<file path="src/rtl/instr_download_ctrl_pkg.sv">
// Shared types for the instruction download path: bus bundles, register offsets, FSM states, STAT layout.
// Pure declarations, no timing or flow control of its own.
`timescale 1ns/1ps
package instr_download_ctrl_pkg;

  localparam int HB_AW = 4;

  typedef struct packed {
    logic [HB_AW-1:0] raddr;
    logic [HB_AW-1:0] waddr;
    logic [31:0]      wdata;
  } hb_slave_t;

  typedef struct packed {
    logic ren;
    logic wen;
  } sel_t;

  typedef enum logic [1:0] {
    DL_IDLE  = 2'd0,
    DL_LOAD  = 2'd1,
    DL_WRITE = 2'd2,
    DL_FLUSH = 2'd3
  } dl_state_e;

  localparam logic [1:0] REG_CTRL  = 2'b00;
  localparam logic [1:0] REG_DATA  = 2'b01;
  localparam logic [1:0] REG_ADDR  = 2'b10;
  localparam logic [1:0] REG_CKSUM = 2'b11;

  localparam int CTRL_START  = 0;
  localparam int CTRL_FINISH = 1;

  // STAT = {26'b0, drop_err, ovf, pending, state[1:0], download_mode}
  function automatic logic [31:0] pack_stat(logic dm, dl_state_e st, logic pending,
                                            logic ovf, logic drop_err);
    pack_stat = {26'b0, drop_err, ovf, pending, st, dm};
  endfunction

endpackage

</file>
<file path="src/rtl/dl_word_packer.sv">
// Little-endian byte-to-word packer: byte lane shift-in, byte count, zero-padded partial word.
// Captures a byte the cycle push is high; caller must not push while a full word is held.
`timescale 1ns/1ps
module dl_word_packer (
  input  logic        hb_clk,
  input  logic        rst_sync,
  input  logic        clr,
  input  logic        push,
  input  logic        discard,
  input  logic [7:0]  byte_in,
  output logic [2:0]  byte_cnt,
  output logic [31:0] word,
  output logic        last
);

  assign last = (byte_cnt == 3'd3);

  // Lanes are cleared on every restart so a partial word is already zero-padded.
  always_ff @(posedge hb_clk) begin
    if (rst_sync || clr) begin
      byte_cnt <= 3'd0;
      word     <= 32'd0;
    end else if (push) begin
      if (last && discard) begin
        byte_cnt <= 3'd0;
        word     <= 32'd0;
      end else begin
        word[{byte_cnt[1:0], 3'b000} +: 8] <= byte_in;
        byte_cnt <= byte_cnt + 3'd1;
      end
    end
  end

endmodule

</file>
<file path="src/rtl/instr_download_ctrl.sv">
// XT_HB slave streaming program bytes into instruction RAM as packed words at an auto-incrementing address.
// Read data 1 cycle after ren; an imem write is held stable until imem_ready, bytes arriving meanwhile are dropped.
`timescale 1ns/1ps
module instr_download_ctrl
  import instr_download_ctrl_pkg::*;
#(
  parameter  int IMEM_WORDS = 2048,
  localparam int AW = $clog2(IMEM_WORDS)
) (
  input  logic            hb_clk,
  input  logic            rst_sync,
  input  hb_slave_t       xt_hb,
  input  sel_t            sel,
  output logic [31:0]     rdata,
  input  logic            download_mode,
  output logic            imem_we,
  output logic [AW-1:0]   imem_addr,
  output logic [31:0]     imem_wdata,
  input  logic            imem_ready
);

  dl_state_e     state;
  logic [AW-1:0] addr;
  logic [31:0]   cksum;
  logic          ovf;
  logic          drop_err;

  logic [2:0]    pk_cnt;
  logic [31:0]   pk_word;
  logic          pk_last;

  logic [1:0]    woff;
  logic          ctrl_wr, data_wr, addr_wr;
  logic          start, finish, push, accept;
  logic          unused_bus;

  assign woff    = xt_hb.waddr[1:0];
  assign ctrl_wr = sel.wen && (woff == REG_CTRL);
  assign data_wr = sel.wen && (woff == REG_DATA);
  assign addr_wr = sel.wen && (woff == REG_ADDR);
  assign start   = ctrl_wr && xt_hb.wdata[CTRL_START];
  assign finish  = ctrl_wr && xt_hb.wdata[CTRL_FINISH] && !start;
  assign push    = data_wr && download_mode && (state == DL_LOAD);
  assign accept  = imem_we && imem_ready;

  assign imem_addr  = addr;
  assign imem_wdata = pk_word;
  assign unused_bus = ^{xt_hb.raddr, xt_hb.waddr, xt_hb.wdata};

  dl_word_packer u_packer (
    .hb_clk   (hb_clk),
    .rst_sync (rst_sync),
    .clr      (start || accept),
    .push     (push),
    .discard  (ovf),
    .byte_in  (xt_hb.wdata[7:0]),
    .byte_cnt (pk_cnt),
    .word     (pk_word),
    .last     (pk_last)
  );

  always_ff @(posedge hb_clk) begin
    if (rst_sync) begin
      state    <= DL_IDLE;
      imem_we  <= 1'b0;
      addr     <= '0;
      cksum    <= 32'd0;
      ovf      <= 1'b0;
      drop_err <= 1'b0;
    end else if (start) begin
      state    <= DL_LOAD;
      imem_we  <= 1'b0;
      addr     <= '0;
      cksum    <= 32'd0;
      ovf      <= 1'b0;
      drop_err <= 1'b0;
    end else begin
      if (push)
        cksum <= cksum + {24'b0, xt_hb.wdata[7:0]};
      if (data_wr && download_mode && (state == DL_WRITE || state == DL_FLUSH))
        drop_err <= 1'b1;
      // The last RAM word saturates the address; later words are counted but never written.
      if (accept) begin
        imem_we <= 1'b0;
        if (addr == AW'(IMEM_WORDS - 1))
          ovf <= 1'b1;
        else
          addr <= addr + 1'b1;
      end
      case (state)
        DL_IDLE: begin
          if (addr_wr) begin
            addr <= xt_hb.wdata[AW-1:0];
            ovf  <= 1'b0;
          end
        end
        DL_LOAD: begin
          if (push && pk_last && !ovf) begin
            state   <= DL_WRITE;
            imem_we <= 1'b1;
          end else if (finish) begin
            state <= DL_FLUSH;
          end
        end
        DL_WRITE: begin
          if (accept)
            state <= DL_LOAD;
        end
        DL_FLUSH: begin
          if (accept)
            state <= DL_IDLE;
          else if (!imem_we) begin
            if (pk_cnt != 3'd0 && !ovf)
              imem_we <= 1'b1;
            else
              state <= DL_IDLE;
          end
        end
      endcase
    end
  end

  always_ff @(posedge hb_clk) begin
    if (rst_sync) begin
      rdata <= 32'd0;
    end else if (sel.ren) begin
      case (xt_hb.raddr[1:0])
        REG_CTRL:  rdata <= pack_stat(download_mode, state, imem_we, ovf, drop_err);
        REG_DATA:  rdata <= 32'd0;
        REG_ADDR:  rdata <= 32'(addr);
        REG_CKSUM: rdata <= cksum;
      endcase
    end else begin
      rdata <= 32'd0;
    end
  end

endmodule

</file>
<file path="config.mk">
export PLATFORM = ihp-sg13g2
export DESIGN_NAME = instr_download_ctrl
export DESIGN_NICKNAME = d
export VERILOG_FILES = /design/src/rtl/instr_download_ctrl_pkg.sv /design/src/rtl/dl_word_packer.sv /design/src/rtl/instr_download_ctrl.sv
export SDC_FILE = /design/constraint.sdc
export NUM_CORES = 1
export LEC_CHECK = 0
export BUFFER_PORTS_ARGS = -buffer_cell sg13g2_buf_2
export CAP_MARGIN = 20
export CORE_MARGIN = 35
export CORE_UTILIZATION = 55
export DETAILED_ROUTE_END_ITERATION = 8
export MAX_ROUTING_LAYER = Metal4
export PLACE_DENSITY = 0.88
export SYNTH_ARGS = -nofsm -noshare
export SYNTH_HDL_FRONTEND = slang
export SYNTH_SLANG_ARGS = --single-unit
</file>
<file path="constraint.sdc">
create_clock -name hb_clk -period 1.85 [get_ports hb_clk]
set_input_delay 0.185 -clock hb_clk [delete_from_list [all_inputs] [get_ports hb_clk]]
set_output_delay 0.185 -clock hb_clk [all_outputs]
set_load 0.02 [all_outputs]
</file>
; ---- Word level (Yosys, flattened, before mapping)
; Cells that the tools add are included.
[classes]
mux = 26
bitwise = 1
eq_ne = 18
shift = 2
magnitude_cmp = 0
n_mul = 0
n_addsub = 4
div = 0
n_reduce_logical = 29
[ops]
columns = operator, count
row1 = $pmux 32 s4, 1
row2 = $mux 11, 4
row3 = $add 32x8->32, 1
row4 = $bwmux 32, 1
row5 = $mux 32, 1
row6 = $shift 8x7->32 const A, 1
row7 = $shiftx 8x7->32, 1
row8 = $logic_and 1x1->1, 14
row9 = $mux 2, 6
row10 = $add 11x1->11 const B, 1
row11 = $eq 11x11->1 const B, 1
row12 = $eq 2x2->1 const B, 5
row13 = $mux 1, 10
row14 = $reduce_and 5->1, 2
row15 = $ne 3x3->1 const B, 3
row16 = $ne 4x4->1 const B, 2
row17 = $neg 5->7, 1
row18 = $eq 2x1->1 const B, 3
row19 = $logic_not 2->1, 3
row20 = $pmux 2 s3, 1
row21 = $reduce_bool 3->1, 2
row22 = $ne 4x3->1 const B, 1
row23 = $reduce_bool 4->1, 1
row24 = $reduce_or 2->1, 2
row25 = 9 further kinds, 12
[totals]
rom_bits = 0
in_bits = 46
wordCells = 90
mem_count = 0
ff_bits = 115
latch_bits = 0
ramBits = 0
out_inout_bits = 76

; ---- Logic depth before layout (Yosys ltp)
; Gate-level depths: netlist (run 1).
[depth]
ltp_word = 9
ltp_mapped = 11
depth_no_buf = 7

; ---- Cells and area by module
; A second synthesis (run 1) with hierarchy kept.
[unflattened]
cells_unflattened = 639
hier_area_um2 = 10816.8
[by_module_without_submodules]
columns = mod, instances, seq_area_each_um2, area_each_um2, cells_each
row1 = instr_download_ctrl, 1, 3919.1, 7456.8, 444
row2 = dl_word_packer, 1, 1714.6, 3360.0, 195

; ---- Least setup slack after synthesis (run 1)
; No wires, ideal clock.
[synth_timing]
path_type = reg2reg
startpoint = register cksum[12]
endpoint = register cksum[31]
n_path_buf = 2
arrival_time_ns = 1.463
period_less_slack_ns = 1.588
setup_ns = 0.124
slack_ns = 0.262
stages_incl_launch_ff = 10
t_required_ns = 1.726
cell_sequence = dfrbpq_1 -> buf_8 -> and4_1 -> buf_4 -> nand4_1 -> nor3_2 -> and4_2 -> nand4_1 -> or3_1 -> a21oi_2
[synth_between]
elab_chain_cells = 1
[synth_rtl]
columns = element, line
row1 = from (decl), instr_download_ctrl.sv:24  ; logic [31:0] cksum;
row2 = from (signal assigned), instr_download_ctrl.sv:79  ; cksum <= cksum + {24'b0, xt_hb.wdata[7:0]};
row3 = $add 32x8->32, instr_download_ctrl.sv:79
; Every way passes these cells.
; A chain may end at the register's enable or synchronous reset.

; ---- Final worst setup path (run 1)
[layout_timing]
startpoint = register state[0]
endpoint = register cksum[26]
[layout_between]
elab_chain_cells = 2
[layout_rtl]
columns = element, line
row1 = from (decl), instr_download_ctrl.sv:22  ; dl_state_e state;
row2 = from (signal assigned), instr_download_ctrl.sv:64  ; state <= DL_IDLE;
row3 = from (signal assigned), instr_download_ctrl.sv:71  ; state <= DL_LOAD;
row4 = from (signal assigned), instr_download_ctrl.sv:99  ; state <= DL_WRITE;
row5 = $eq 2x1->1, instr_download_ctrl.sv:43  ; assign push = data_wr && download_mode && (state == DL_LOAD);
row6 = $logic_and 1x1->1, instr_download_ctrl.sv:43
; Every way passes these cells.

==> results.txt, run 1 <==
The switching share of total power is 16.18%, and the maximum cell stage delay along the critical path is 0.33 ns. Cell with the biggest individual delay on the critical path: sg13g2_and4_1. Setup repair after global routing left no endpoint under its margin. The tools report the via count of the routed design as 5293. Of all cell types, the one taking the most synthesized area is sg13g2_dfrbpq_1.

In this run, the clock network consumes 36.7% of the power. The checks that failed: max-fanout violations. The fraction of post-synthesis cell area in the top cell type by area is 54.37%. For this design, the sink count on the clock tree is 115. The height of the die was 207.3 microns; the relative slew slack was 81.56%.

Dividing the detail-routed via count by the number of cells gives 5.849. The critical setup path kind was flip-flop to flip-flop. Total inserted antenna cells: 0.

IR analysis of the VDD net gives a maximum drop of 3.465 mV. Global routing finished with a remaining overflow of 0. The die covers 42960 sq um. Cell internal power was estimated by the tool at 4.739 mW. For the number of distinct standard cells referenced by the synthesized netlist, the log shows 34. The total CTS buffers was 49; the remaining design rule violation count was 0.

The total of buffers placed on input and output ports was 96. Quantity of gates resized following cts: 0. The worst register-to-register path ends at cksum[26]. The cell sitting at the root of the clock tree is a sg13g2_buf_4.

Across every metal layer, demand over resource in global routing totals 10.01%. Summing all multi-input logic gate instances after layout gives 4130 sq um. Data on the critical path is required at its endpoint by 2.14 ns.

Walking the worst path, the cells encountered are nor2b_1 > and4_1 > nand2_1 > o21ai_1 > or2_1 > buf_1 > nand4_1 > a21oi_1. The run gives 10360 sq um as the area of the mapped netlist. The count of cells along the worst register-to-register path is 8, and the total leakage power is 393.4 nW.

After detailed routing, the average wire length per cell comes to 26.17 microns. The number of max-cap violations was 0. At the worst endpoint, the arrival time is 1.99 ns. For the gate count after technology mapping, the log shows 629. For the setup skew after layout, the log shows 0.01348 ns. Number of levels the H-tree was split into: 5.

The logs give 1.035 mm for the routed length on Metal4 and 1 for the total number of yosys warnings. The setup-violating endpoint count in the final report is 0. The first routing iteration left 373 violations.

The flow ran to the end, but the final reports show violations. Via count of the first global-routing pass: 5298. Setup slack on the worst reg-to-reg path comes out at 0.16 ns. Post-route minimum period: 1.693 ns. Critical path depth in cells: 8.

After layout, the worst path uses 91.49% of the clock period. Fmax: 0.5908 GHz. The worst register-to-register path begins at state[0]. In this run the worst path has a maximum fanout of 8. The run gives 72.15% as the utilization after layout. The type of element launching the critical path was a flip-flop.

Before antenna repair, the detailed router went through 5 iterations. After the last flow step, the layout net total stands at 940. The combined buffer and inverter count along the critical path came out at 1. The kind of path behind the tightest hold check was primary input to flip-flop. The initial antenna violation count was 0; the number of tap cells added at floorplan was 0.

Once detailed placement completed, the half-perimeter wirelength came to 18.08 mm. After synthesis, the cell types taking the most area are sg13g2_dfrbpq_1 (54%), sg13g2_a21oi_1 (6.3%), sg13g2_nand2_1 (4.4%). The first global-routing pass estimated 35.91 mm of wire.

The total area inside the core boundary comes to 18100 sq um. For the pin with the worst max-slew slack, the measured transition is 0.4623 ns. For this block, wires on Metal2 add up to 11.51 mm. The layout-stage area growth over the synthesis result was 26.02%; the routed length on Metal3 was 11.14 mm.

The number of pins with negative max-slew slack in the final report came out at 0. At the later pin of the worst-skew pair, clock insertion delay measures 0.43 ns. For this design the ratio of total power to cell area is 433.0 nW/um^2. The run gives 17 as the largest net degree at the start of global routing.

Final count of hold timing violations: 0. The total detailed-routing wirelength was 23.69 mm; the part of the Yosys area used for sequential elements was 54.37%. The mean post-synth cell area was 16.47 sq um. Cells with a size suffix above 1 make up 17.02% of the layout. The tools report the launch instance of the worst min-delay path as sel[1].

For the maximum clock insertion buffer count, the log shows 3. TritonCTS built the clock tree. Power share of the combinational group: 3.4%. The max-fanout violation count is 1.

In this design, the largest share of critical-path delay is due to simple AND/OR/NAND/NOR gates. The floorplan has 35 rows. The fill cell instance count of the final layout was 799; the weighted congestion reported at the end of routability-driven placement was 0.6985.

The hold path depth works out to 3. The clock-pin slew on the worst setup and hold paths was 0.04 ns. For the final routed database, the setup TNS stands at 0 ns. In this run, synthesis produced a sequential element count of 115. The count of nets left with antenna violations once routing finished came out at 0. The initial utilization of the core area, before any placement, comes to 57.25%. The capture endpoint of the worst hold path is rdata[1].

Type of element capturing the critical path: a flip-flop. The run gives 122 as the I/O pin count. The floorplan step set the die width to 207.3 microns. In the final layout, flip-flops and latches occupy 5634 sq um.

The register share of total power was 59.9%; the net switching power of the design was 0.9148 mW.
-- Yosys cell counts (all sizes together) --
cell	instances
a21oi	73
a21o	4
or3	10
nor4	3
a221oi	5
inv	25
and4	5
buf	53
nor2b	3
or2	5
nand2	63
nand3b	5
nand4	15
or4	2
xor2	9
mux2	5
a22oi	17
nand3	44
tiehi	1
and2	17
nor3	25
nand2b	8
xnor2	11
nor2	55
o21ai	49
dfrbpq	115
and3	2
-- layout make-up --
cell class	count	area share (%)
clock inverter	13	0.5419
inverter	25	1.042
timing repair buffer	153	10.70
sequential	115	43.14
multi-input combinational	435	31.62
clock buffer	49	6.558
tie	115	6.392
-- state kept, by name, summed over array words and instances, names as in the netlist --
signal / cells
u_packer.byte_cnt: 3
cksum: 32
imem_addr: 11
drop_err: 1
rdata: 32
u_packer.word: 32
ovf: 1
state: 2
imem_we: 1
-- routing by layer --
metal | part of all wire, % | vias to the layer above | GRT usage, %
Metal2 | 49 | 2405 | 17.36
Metal3 | 47 | 205 | 11.94
Metal1 | - | 2683 | -
Metal5 | 0 | - | -
Metal4 | 4.4 | 0 | 0.2149
-- power groups by stage --
stage | clock network (mW) | logic [mW] | registers (mW)
floorplan | 0 | 0.101 | 3.43
global placement | 0 | 0.161 | 3.42
detailed placement | 0 | 0.166 | 3.42
CTS | 2.10 | 0.180 | 3.39
global route | 2.23 | 0.209 | 3.39
finish | 2.08 | 0.189 | 3.39
-- cells in the final DEF, fill, tap and decap left out, types with 4 or more instances in the layout --
cell type,count
sg13g2_and2_1,17
sg13g2_a22oi_1,17
sg13g2_nor2_1,55
sg13g2_or2_1,5
sg13g2_o21ai_1,49
sg13g2_xnor2_1,11
sg13g2_a21oi_1,72
sg13g2_nand4_1,15
sg13g2_buf_4,33
sg13g2_nor3_1,21
sg13g2_nand3b_1,5
sg13g2_nand2b_1,8
sg13g2_buf_8,16
sg13g2_dfrbpq_1,115
sg13g2_buf_2,98
sg13g2_nor3_2,4
sg13g2_tiehi,115
sg13g2_a21o_1,4
sg13g2_dlygate4sd3_1,12
sg13g2_or3_1,10
sg13g2_nand3_1,44
sg13g2_and4_1,4
sg13g2_a221oi_1,5
sg13g2_xor2_1,9
sg13g2_buf_1,43
sg13g2_nand2_1,63
sg13g2_inv_1,38
sg13g2_mux2_1,5
-- cell families after synthesis --
kind of cell    count (synthesis)  synth area share (%)
buf+inv                        78                 5.709
simple gates                  262                 22.47
compound gates                148                 13.71
mux                             5                0.8756
flops                         115                 54.37
xor+xnor                       20                 2.802
other cells                     1               0.07004
-- how the worst max path moves through the flow --
stage	start	endpoint	slack, ns
after global routing	state[0]	cksum[29]	0.02
after CTS	cksum[12]	cksum[31]	0.15
after floorplan	cksum[12]	cksum[31]	0.26
after detailed placement	sel[0]	cksum[31]	0.15
final	state[0]	cksum[26]	0.16
after global placement	sel[0]	cksum[25]	0.19
-- stage by stage --
step	hold slack (ns)	power, mW	std cells	instance area (sq um)	setup slack (ns)
finish	0.01957	5.654	905	13060	0.1574
detailed placement	0.2867	3.589	829	11920	0.1549
floorplan	0.2409	3.528	743	11190	0.2623
global route	0.005676	5.823	905	13060	0.02406
global placement	0.2840	3.583	829	11920	0.1867
CTS	0.0007405	5.666	902	13030	0.1494
-- worst min-delay path: cells and delay by family --
kind / cells / cell delay, ns
simple gates: 2 / 0.16
buf+inv: 1 / 0.07
-- timing repair --
item,in CTS,in global routing
hold buffers,11,1
endpoints found under the hold margin,11,1
setup endpoints to repair,0,2
setup buffers,0,2
Note: power is estimated with default switching activity, not from simulation.
==> run 2: changes to the inputs <==
CORE_ASPECT_RATIO = 0.7   (was unset)
==> results.txt, run 2 (synthesized netlist as in run 1, its figures left out) <==
The remaining global-route overflow was 0 (unchanged); the number of tap cells added at floorplan was 0 (unchanged). For the final count of hold timing violations, the log shows 0 (unchanged). The power density relative to cell area is 529.0 nW/um^2 (was 433.0 nW/um^2).

Non-filler instance count after layout: 896 (was 905). The critical path arrival was 1.98 ns (was 1.99 ns); the iteration-0 DRC count of the detailed router was 368 (was 373). The worst-margin pin slew is 0.4067 ns (was 0.4623 ns). The flow ran to the end, but the final reports show violations.

The final total negative setup slack is 0 ns (unchanged), and the max-fanout violation count is 1 (unchanged). The logs give 29 (was 35) for the number of standard-cell rows in the floorplan and 0 (unchanged) for the number of max-cap violations. The required time at the endpoint of the critical path was 2.08 ns (was 2.14 ns); the total CTS buffers was 49 (unchanged). The run gives 15.63 mV (was 3.465 mV) as the largest voltage drop on the vdd net. The number of routed nets with antenna violations was 0 (unchanged); the largest net degree at the start of global routing was 17 (unchanged). The final standard cell area without fillers came out at 13550 sq um (was 13060 sq um). Type of element capturing the critical path: a flip-flop (unchanged). For the I/O pin count, the log shows 122 (unchanged).

Dominant delay contributor by cell family on the critical path: simple AND/OR/NAND/NOR gates (unchanged). The die outline area is 43260 sq um (was 42960 sq um), and the combined buffer and inverter count along the critical path is 0 (was 1). The placed standard-cell area was 11940 sq um (was 11920 sq um). The weighted congestion reported at the end of routability-driven placement was 0.6550 (was 0.6985). The critical setup path kind was flip-flop to flip-flop (unchanged). Kind of path behind the tightest hold check: primary input to flip-flop (unchanged). The origin of the critical flop-to-flop path was cksum[12] (was state[0]). The run gives 83.78% (was 81.56%) as the relative slew slack. For the placed wire-length estimate, the log shows 18.72 mm (was 18.08 mm). The run gives 115 (unchanged) as the number of clock sinks.

The clock-pin slew on the worst setup and hold paths works out to 0.02 ns (was 0.04 ns). Violations in the final reports: max-fanout violations (unchanged). Highest-count cells in the layout ignoring fill and taps: sg13g2_dfrbpq_1 (115), sg13g2_tiehi (115), sg13g2_buf_2 (101) (was sg13g2_dfrbpq_1 (115), sg13g2_tiehi (115), sg13g2_buf_2 (98)).

The count of TritonRoute iterations in the first routing pass is 5 (unchanged). The tools report the type of element launching the critical path as a flip-flop (unchanged). Area inside the core boundary: 17940 sq um (was 18100 sq um).

The via density per instance was 5.958 (was 5.849); the total of buffers placed on input and output ports was 96 (unchanged). The detail-routed net length per standard cell was 27.56 microns (was 26.17 microns). The library cell used as clock root buffer is sg13g2_buf_8 (was sg13g2_buf_4).

The share of final-layout standard cells stronger than drive strength 1 was 17.75% (was 17.02%). The total leakage power came out at 375.7 nW (was 393.4 nW). The height of the die is 184.8 microns (was 207.3 microns).

The tools report the launch instance of the worst min-delay path as xt_hb[32] (was sel[1]). Registers with the highest flip-flop counts: cksum x32, rdata x32, u_packer.word x32 (unchanged). The logs give 37.12 mm (was 35.91 mm) for the wire length of the first global-routing pass and 931 (was 940) for the final net count. For the fill cell instance count of the final layout, the log shows 721 (was 799).

Chain of cells forming the critical path: and4_2 > nand4_1 > nor3_2 > and4_2 > nand4_1 > or3_1 > a21oi_2 (was nor2b_1 > and4_1 > nand2_1 > o21ai_1 > or2_1 > buf_1 > nand4_1 > a21oi_1). The maximum clock insertion buffer count is 3 (unchanged), and the post-route minimum period is 1.752 ns (was 1.693 ns). The initial antenna violation count was 0 (unchanged); the total inserted antenna cells was 0 (unchanged). The x dimension of the die is 234.1 microns (was 207.3 microns). The overall track demand over capacity in global routing is 10.30% (was 10.01%), and the layout-stage area growth over the synthesis result is 30.78% (was 26.02%). The maximum cell stage delay along the critical path was 0.27 ns (was 0.33 ns); the critical-path maximum fanout was 7 (was 8). The first element of the critical path is cksum[12] (was state[0]). The logs give 0 (unchanged) for the number of pins with negative max-slew slack in the final report and 831 (was 829) for the number of placed cells counting well taps. Setup repair after global routing left no endpoint under its margin.

The total detailed-routing wirelength was 24.69 mm (was 23.69 mm). For the via count of the routed design, the log shows 5338 (was 5293). Setup skew after layout: 0.007446 ns (was 0.01348 ns). The remaining design rule violation count came out at 0 (unchanged).

For the clock latency on the worst-skew pair, the log shows 0.36 ns (was 0.43 ns). TritonCTS built the clock tree. The setup-violating endpoint count in the final report came out at 0 (unchanged).

The tools report the initial standard-cell utilization of the core as 57.75% (was 57.25%). The fmax is 0.5709 GHz (was 0.5908 GHz). The tools report the utilization after layout as 75.53% (was 72.15%). For the via count of the first global-routing pass, the log shows 5159 (was 5298). The fraction of the cycle the final worst path needs was 94.68% (was 91.49%).

For the number of levels the H-tree was split into, the log shows 5 (unchanged). The cell with the biggest individual delay on the critical path was sg13g2_dfrbpq_1 (was sg13g2_and4_1).
[run 2: changes by cell type in the layout (fill, tap and decap cells not counted), sizes merged]
cell	change
buf	+2
dlygate4sd3	-11
[run 2: stage by stage]
stage / total power [mW] / worst slack, ns / hold slack (ns)
floorplan: 3.528 / 0.2623 / 0.2409
global placement: 3.586 / 0.2317 / 0.2819
detailed placement: 3.593 / 0.1298 / 0.2842
CTS: 7.176 / 0.08910 / 0.02784
global route: 7.341 / 0.02770 / 0.02953
finish: 7.169 / 0.09836 / 0.04836
[run 2: worst paths after layout]
| path | end | slack [ns] | depth (start not counted) |
|---|---|---|---|
| min reg2reg | u_packer.word[27] | 0.29 | 2 |
| max | cksum[31] | 0.1 | 7 |
| min | drop_err | 0.05 | 3 |
| max reg2reg | cksum[31] | 0.1 | 7 |
[run 2: routing by layer]
layer,wire length [microns],global-route usage [%],vias to the layer above
Metal1,-,-,2663
Metal2,12590,18.55,2443
Metal3,11000,11.89,232
Metal4,1105,0.03990,0
Metal5,0,-,-
[run 2: repair_timing]
item / in CTS / in global routing
setup endpoints to repair: 0 / 8
setup buffers: 0 / 2
endpoints found under the hold margin: 1 / 0
hold buffers: 1 / 0
gates resized for setup: 0 / 2
[run 2: where the power goes]
group	internal, mW	switching (mW)
clock	2.58	1.01
combinational	0.0487	0.133
sequential	3.39	0.0101
total	6.01	1.15
[run 2: worst register-to-register path: stages (launching register included)]
cell             delay, ns
sg13g2_dfrbpq_1       0.27
sg13g2_and4_2         0.27
sg13g2_nand4_1        0.24
sg13g2_nor3_2         0.18
sg13g2_and4_2         0.25
sg13g2_nand4_1        0.16
sg13g2_or3_1          0.18
sg13g2_a21oi_2        0.08
[run 2: cell type report]
type,instances,area [sq um],area share (%)
sequential,115,5634,41.57
multi-input combinational,435,4135,30.51
clock buffer,49,1504,11.10
timing repair buffer,144,1237,9.131
tie,115,834.6,6.159
inverter,25,136.1,1.004
clock inverter,13,70.76,0.5222
==> run 3: changes to the inputs <==
ABC_AREA = 1   (was unset)
CORE_MARGIN = unset   (was 35)
PLACE_DENSITY = 0.89   (was 0.88)
==> results.txt, run 3 <==
The flow ran to the end, but the final reports show violations. Violations in the final reports: max-fanout violations, negative setup slack (was max-fanout violations). The run gives 1.294 mW (was 1.155 mW) as the net switching power of the design.

The tools report the final critical-path setup slack as -0.5824 ns (was 0.09836 ns). Smallest hold slack: 0.03590 ns (was 0.04836 ns). For the count of TritonRoute iterations in the first routing pass, the log shows 5 (unchanged).

The final total power was 7.321 mW (was 7.169 mW). The largest voltage drop on the vdd net was 7.160 mV (was 15.63 mV). For the final net count, the log shows 1023 (was 931). The post-synthesis cell type with the largest combined area was sg13g2_dfrbpq_1 (unchanged). The number of clock sinks came out at 115 (unchanged). Number of tap cells added at floorplan: 0 (unchanged).

The logs give 29 (unchanged) for the number of standard-cell rows in the floorplan and 46.4% (was 47.4%) for the register share of total power. TritonCTS built the clock tree. The detail-routed net length per standard cell was 34.15 microns (was 27.56 microns); the part of the Yosys area used for sequential elements was 56.80% (was 54.37%).

Highest-count cells in the layout ignoring fill and taps: sg13g2_tiehi (115), sg13g2_dfrbpq_1 (113), sg13g2_buf_1 (107) (was sg13g2_dfrbpq_1 (115), sg13g2_tiehi (115), sg13g2_buf_2 (101)). Total number of yosys warnings: 1 (unchanged). The dominant register cell in the synthesized netlist is sg13g2_dfrbpq_1 (unchanged). The overall track demand over capacity in global routing was 20.68% (was 10.30%); the die outline area was 28810 sq um (was 43260 sq um).

The relative slew slack came out at 81.28% (was 83.78%). Placement-stage worst setup slack: -0.1570 ns (was 0.1298 ns). Setup repair after global routing could not meet its margin everywhere. The total CTS buffers was 49 (unchanged); the I/O pin count was 122 (unchanged).

The clock share of power was 50.5% (was 50.1%). For the total leakage power, the log shows 346.6 nW (was 375.7 nW). The origin of the critical flop-to-flop path is cksum[0] (was cksum[12]). The tools report the clock latency on the worst-skew pair as 0.38 ns (was 0.36 ns). The layout-stage area growth over the synthesis result is 41.10% (was 30.78%), and the total detailed-routing wirelength is 33.74 mm (was 24.69 mm).

The tools report the length of routed wiring on Metal2 as 14.03 mm (was 12.59 mm). Registers with the highest flip-flop counts: cksum x32, rdata x32, u_packer.word x32 (unchanged). The cell repeated most along the worst path is sg13g2_nand3_1.

The launch instance of the worst min-delay path is xt_hb[9] (was xt_hb[32]). Wire length of the first global-routing pass: 47.77 mm (was 37.12 mm). The switching share of total power was 17.68% (was 16.11%); the total of buffers placed on input and output ports was 96 (unchanged).

The library cell used as clock root buffer was sg13g2_buf_8 (unchanged). Setup-violating endpoint count in the final report: 19 (was 0). Leading cell types by total area after synthesis: sg13g2_dfrbpq_1 (57%), sg13g2_nand2_1 (7.8%), sg13g2_a21oi_1 (6.4%) (was sg13g2_dfrbpq_1 (54%), sg13g2_a21oi_1 (6.3%), sg13g2_nand2_1 (4.4%)). The initial antenna violation count is 0 (unchanged). The critical-path maximum fanout was 4 (was 7); the weighted congestion reported at the end of routability-driven placement was 0.6616 (was 0.6550).

Cell with the biggest individual delay on the critical path: sg13g2_nand3_1 (was sg13g2_dfrbpq_1). The run gives 1 (unchanged) as the max-fanout violation count. The placed wire-length estimate is 17.46 mm (was 18.72 mm), and the via density per instance is 6.780 (was 5.958).

The number of max-cap violations was 0 (unchanged). The power density relative to cell area came out at 523.1 nW/um^2 (was 529.0 nW/um^2). The critical setup path kind is flip-flop to flip-flop (unchanged). The setup skew after layout came out at 0.02883 ns (was 0.007446 ns). The logs give 0 (unchanged) for the total inserted antenna cells and 56.61% (was 57.75%) for the initial standard-cell utilization of the core. For the number of levels the H-tree was split into, the log shows 5 (unchanged).

The gate count after technology mapping came out at 625 (was 629). The first element of the critical path was cksum[0] (was cksum[12]). The remaining design rule violation count is 0 (unchanged), and the x dimension of the die is 195.5 microns (was 234.1 microns). The share of final-layout standard cells stronger than drive strength 1 is 20.45% (was 17.75%), and the hold path depth is 3 (unchanged). The maximum cell stage delay along the critical path is 0.21 ns (was 0.27 ns).

Clock-pin slew on the worst setup and hold paths: 0.03 ns (was 0.02 ns). The tools report the type of element capturing the critical path as a flip-flop (unchanged). For the number of routed nets with antenna violations, the log shows 0 (unchanged).

The maximum clock insertion buffer count was 3 (unchanged). The tools report the via count of the first global-routing pass as 6265 (was 5159). The number of pins with negative max-slew slack in the final report was 0 (unchanged); the fraction of post-synthesis cell area in the top cell type by area was 56.80% (was 54.37%). The number of synthesized register bits is 115 (unchanged), and the mean post-synth cell area is 15.87 sq um (was 16.47 sq um). The required time at the endpoint of the critical path is 2.10 ns (was 2.08 ns). The type of element launching the critical path was a flip-flop (unchanged). For the critical path arrival, the log shows 2.68 ns (was 1.98 ns). The remaining global-route overflow was 0 (unchanged); the area inside the core boundary was 17520 sq um (was 17940 sq um). Chain of cells forming the critical path: nand2_2 > o21ai_1 > nand2_2 > nand3_1 > nand3_1 > nand2_2 > nand3_1 > buf_4 > nand2_2 > nand3_1 > nor3_2 > nand3_1 > nor3_2 > nand3_1 > buf_4 > nor3_2 > nand3_1 > nand2_1 > nor2b_2 (was and4_2 > nand4_1 > nor3_2 > and4_2 > nand4_1 > or3_1 > a21oi_2). The most used standard cell by instance count after synthesis is sg13g2_dfrbpq_1 (unchanged).

The routed length on Metal3 is 13.18 mm (was 11.00 mm), and the non-filler instance count after layout is 988 (was 896). The logs give 0.4111 GHz (was 0.5709 GHz) for the fmax and 876 (was 831) for the number of placed cells counting well taps. For the internal power, the log shows 6.026 mW (was 6.014 mW). The post-route minimum period was 2.432 ns (was 1.752 ns). The logs give 9919 sq um (was 10360 sq um) for the area of the mapped netlist and 577 (was 721) for the fill cell instance count of the final layout.

The largest net degree at the start of global routing is 17 (unchanged). The tools report the final total negative setup slack as -5.636 ns (was 0 ns). The height of the die works out to 147.4 microns (was 184.8 microns).

The via count of the routed design is 6699 (was 5338), and the fraction of the cycle the final worst path needs is 131.5% (was 94.68%). The number of distinct standard cells referenced by the synthesized netlist came out at 31 (was 34). The routed length on Metal4 was 6.524 mm (was 1.105 mm); the worst-margin pin slew was 0.4694 ns (was 0.4067 ns). Count of cells along the worst register-to-register path: 19 (was 7). The library cell used most frequently in the layout, excluding fill and tap cells, is sg13g2_tiehi. Cell types with the highest counts after synthesis: sg13g2_dfrbpq_1 (115), sg13g2_nand2_1 (106), sg13g2_nor2_1 (74) (was sg13g2_dfrbpq_1 (115), sg13g2_a21oi_1 (72), sg13g2_nand2_1 (63)). For the power share of the combinational group, the log shows 3.1% (was 2.5%). For the iteration-0 DRC count of the detailed router, the log shows 984 (was 368). The kind of path behind the tightest hold check is primary input to flip-flop (unchanged).

The tools report the final count of hold timing violations as 0 (unchanged).
-- run 3: cells by family (layout without fill, tap and decap cells) --
logic type | after synthesis | count (layout) | share of synthesized area [%]
and+or+nand+nor | 295 | 295 | 24.60
DFF | 115 | 115 | 56.80
AOI/OAI and AO/OA | 114 | 114 | 10.79
buffers and inverters | 92 | 341 | 6.567
xor gates and xnor gates | 8 | 8 | 1.171
other | 1 | 115 | 0.07317
-- run 3: stage by stage --
stage / utilization (%) / instance area (sq um)
2_1_floorplan: - / 10750
3_3_place_gp: 67.46 / 11820
3_5_place_dp: 67.46 / 11820
4_1_cts: 79.28 / 13890
5_1_grt: 79.88 / 14000
6_report: 79.88 / 14000
-- run 3: critical path: cells and delay by family (launching register included) --
kind | cells | cell delay [ns]
flip-flops | 1 | 0.19
AND/OR/NAND/NOR | 16 | 1.73
buffers and inverters | 2 | 0.22
AO/OA/AOI/OAI | 1 | 0.19
-- run 3: area by class of cell --
cell class                      instances  area, sq um  area share [%]
Clock inverter                         13        70.76          0.5056
Sequential cell                       115         5637           40.28
Inverter                               62        341.1           2.437
Timing Repair Buffer                  217         1818           12.99
Multi-Input combinational cell        417         3790           27.08
Clock buffer                           49         1504           10.75
Tie cell                              115        834.6           5.963
-- run 3: worst paths after layout --
kind / end / slack, ns
setup / recovery: cksum[29] / -0.58
hold reg to reg: u_packer.word[13] / 0.30
setup reg to reg: cksum[29] / -0.58
hold / removal: imem_addr[9] / 0.04
-- run 3: per-layer routing --
metal   up-vias  GRT usage [%]  part of all wire [%]
Metal5        -              -                     0
Metal4        0          4.933                    19
Metal3      902          19.73                    39
Metal2     3042          37.69                    42
Metal1     2755              -                     -
-- run 3: power by group through the flow --
stage	sequential [mW]	clock, mW	combinational, mW
after floorplan	3.43	0	0.112
after global placement	3.42	0	0.173
after detailed placement	3.42	0	0.179
after CTS	3.40	3.62	0.187
after global routing	3.40	3.83	0.238
final	3.40	3.70	0.227
-- run 3: repair_timing --
action,CTS,global route
endpoints found under the setup margin,10,39
hold endpoints to repair,1,0
hold buffers,1,0
cloned,0,0
gates resized for setup,14,26
pin swaps,7,24
setup buffers,56,24
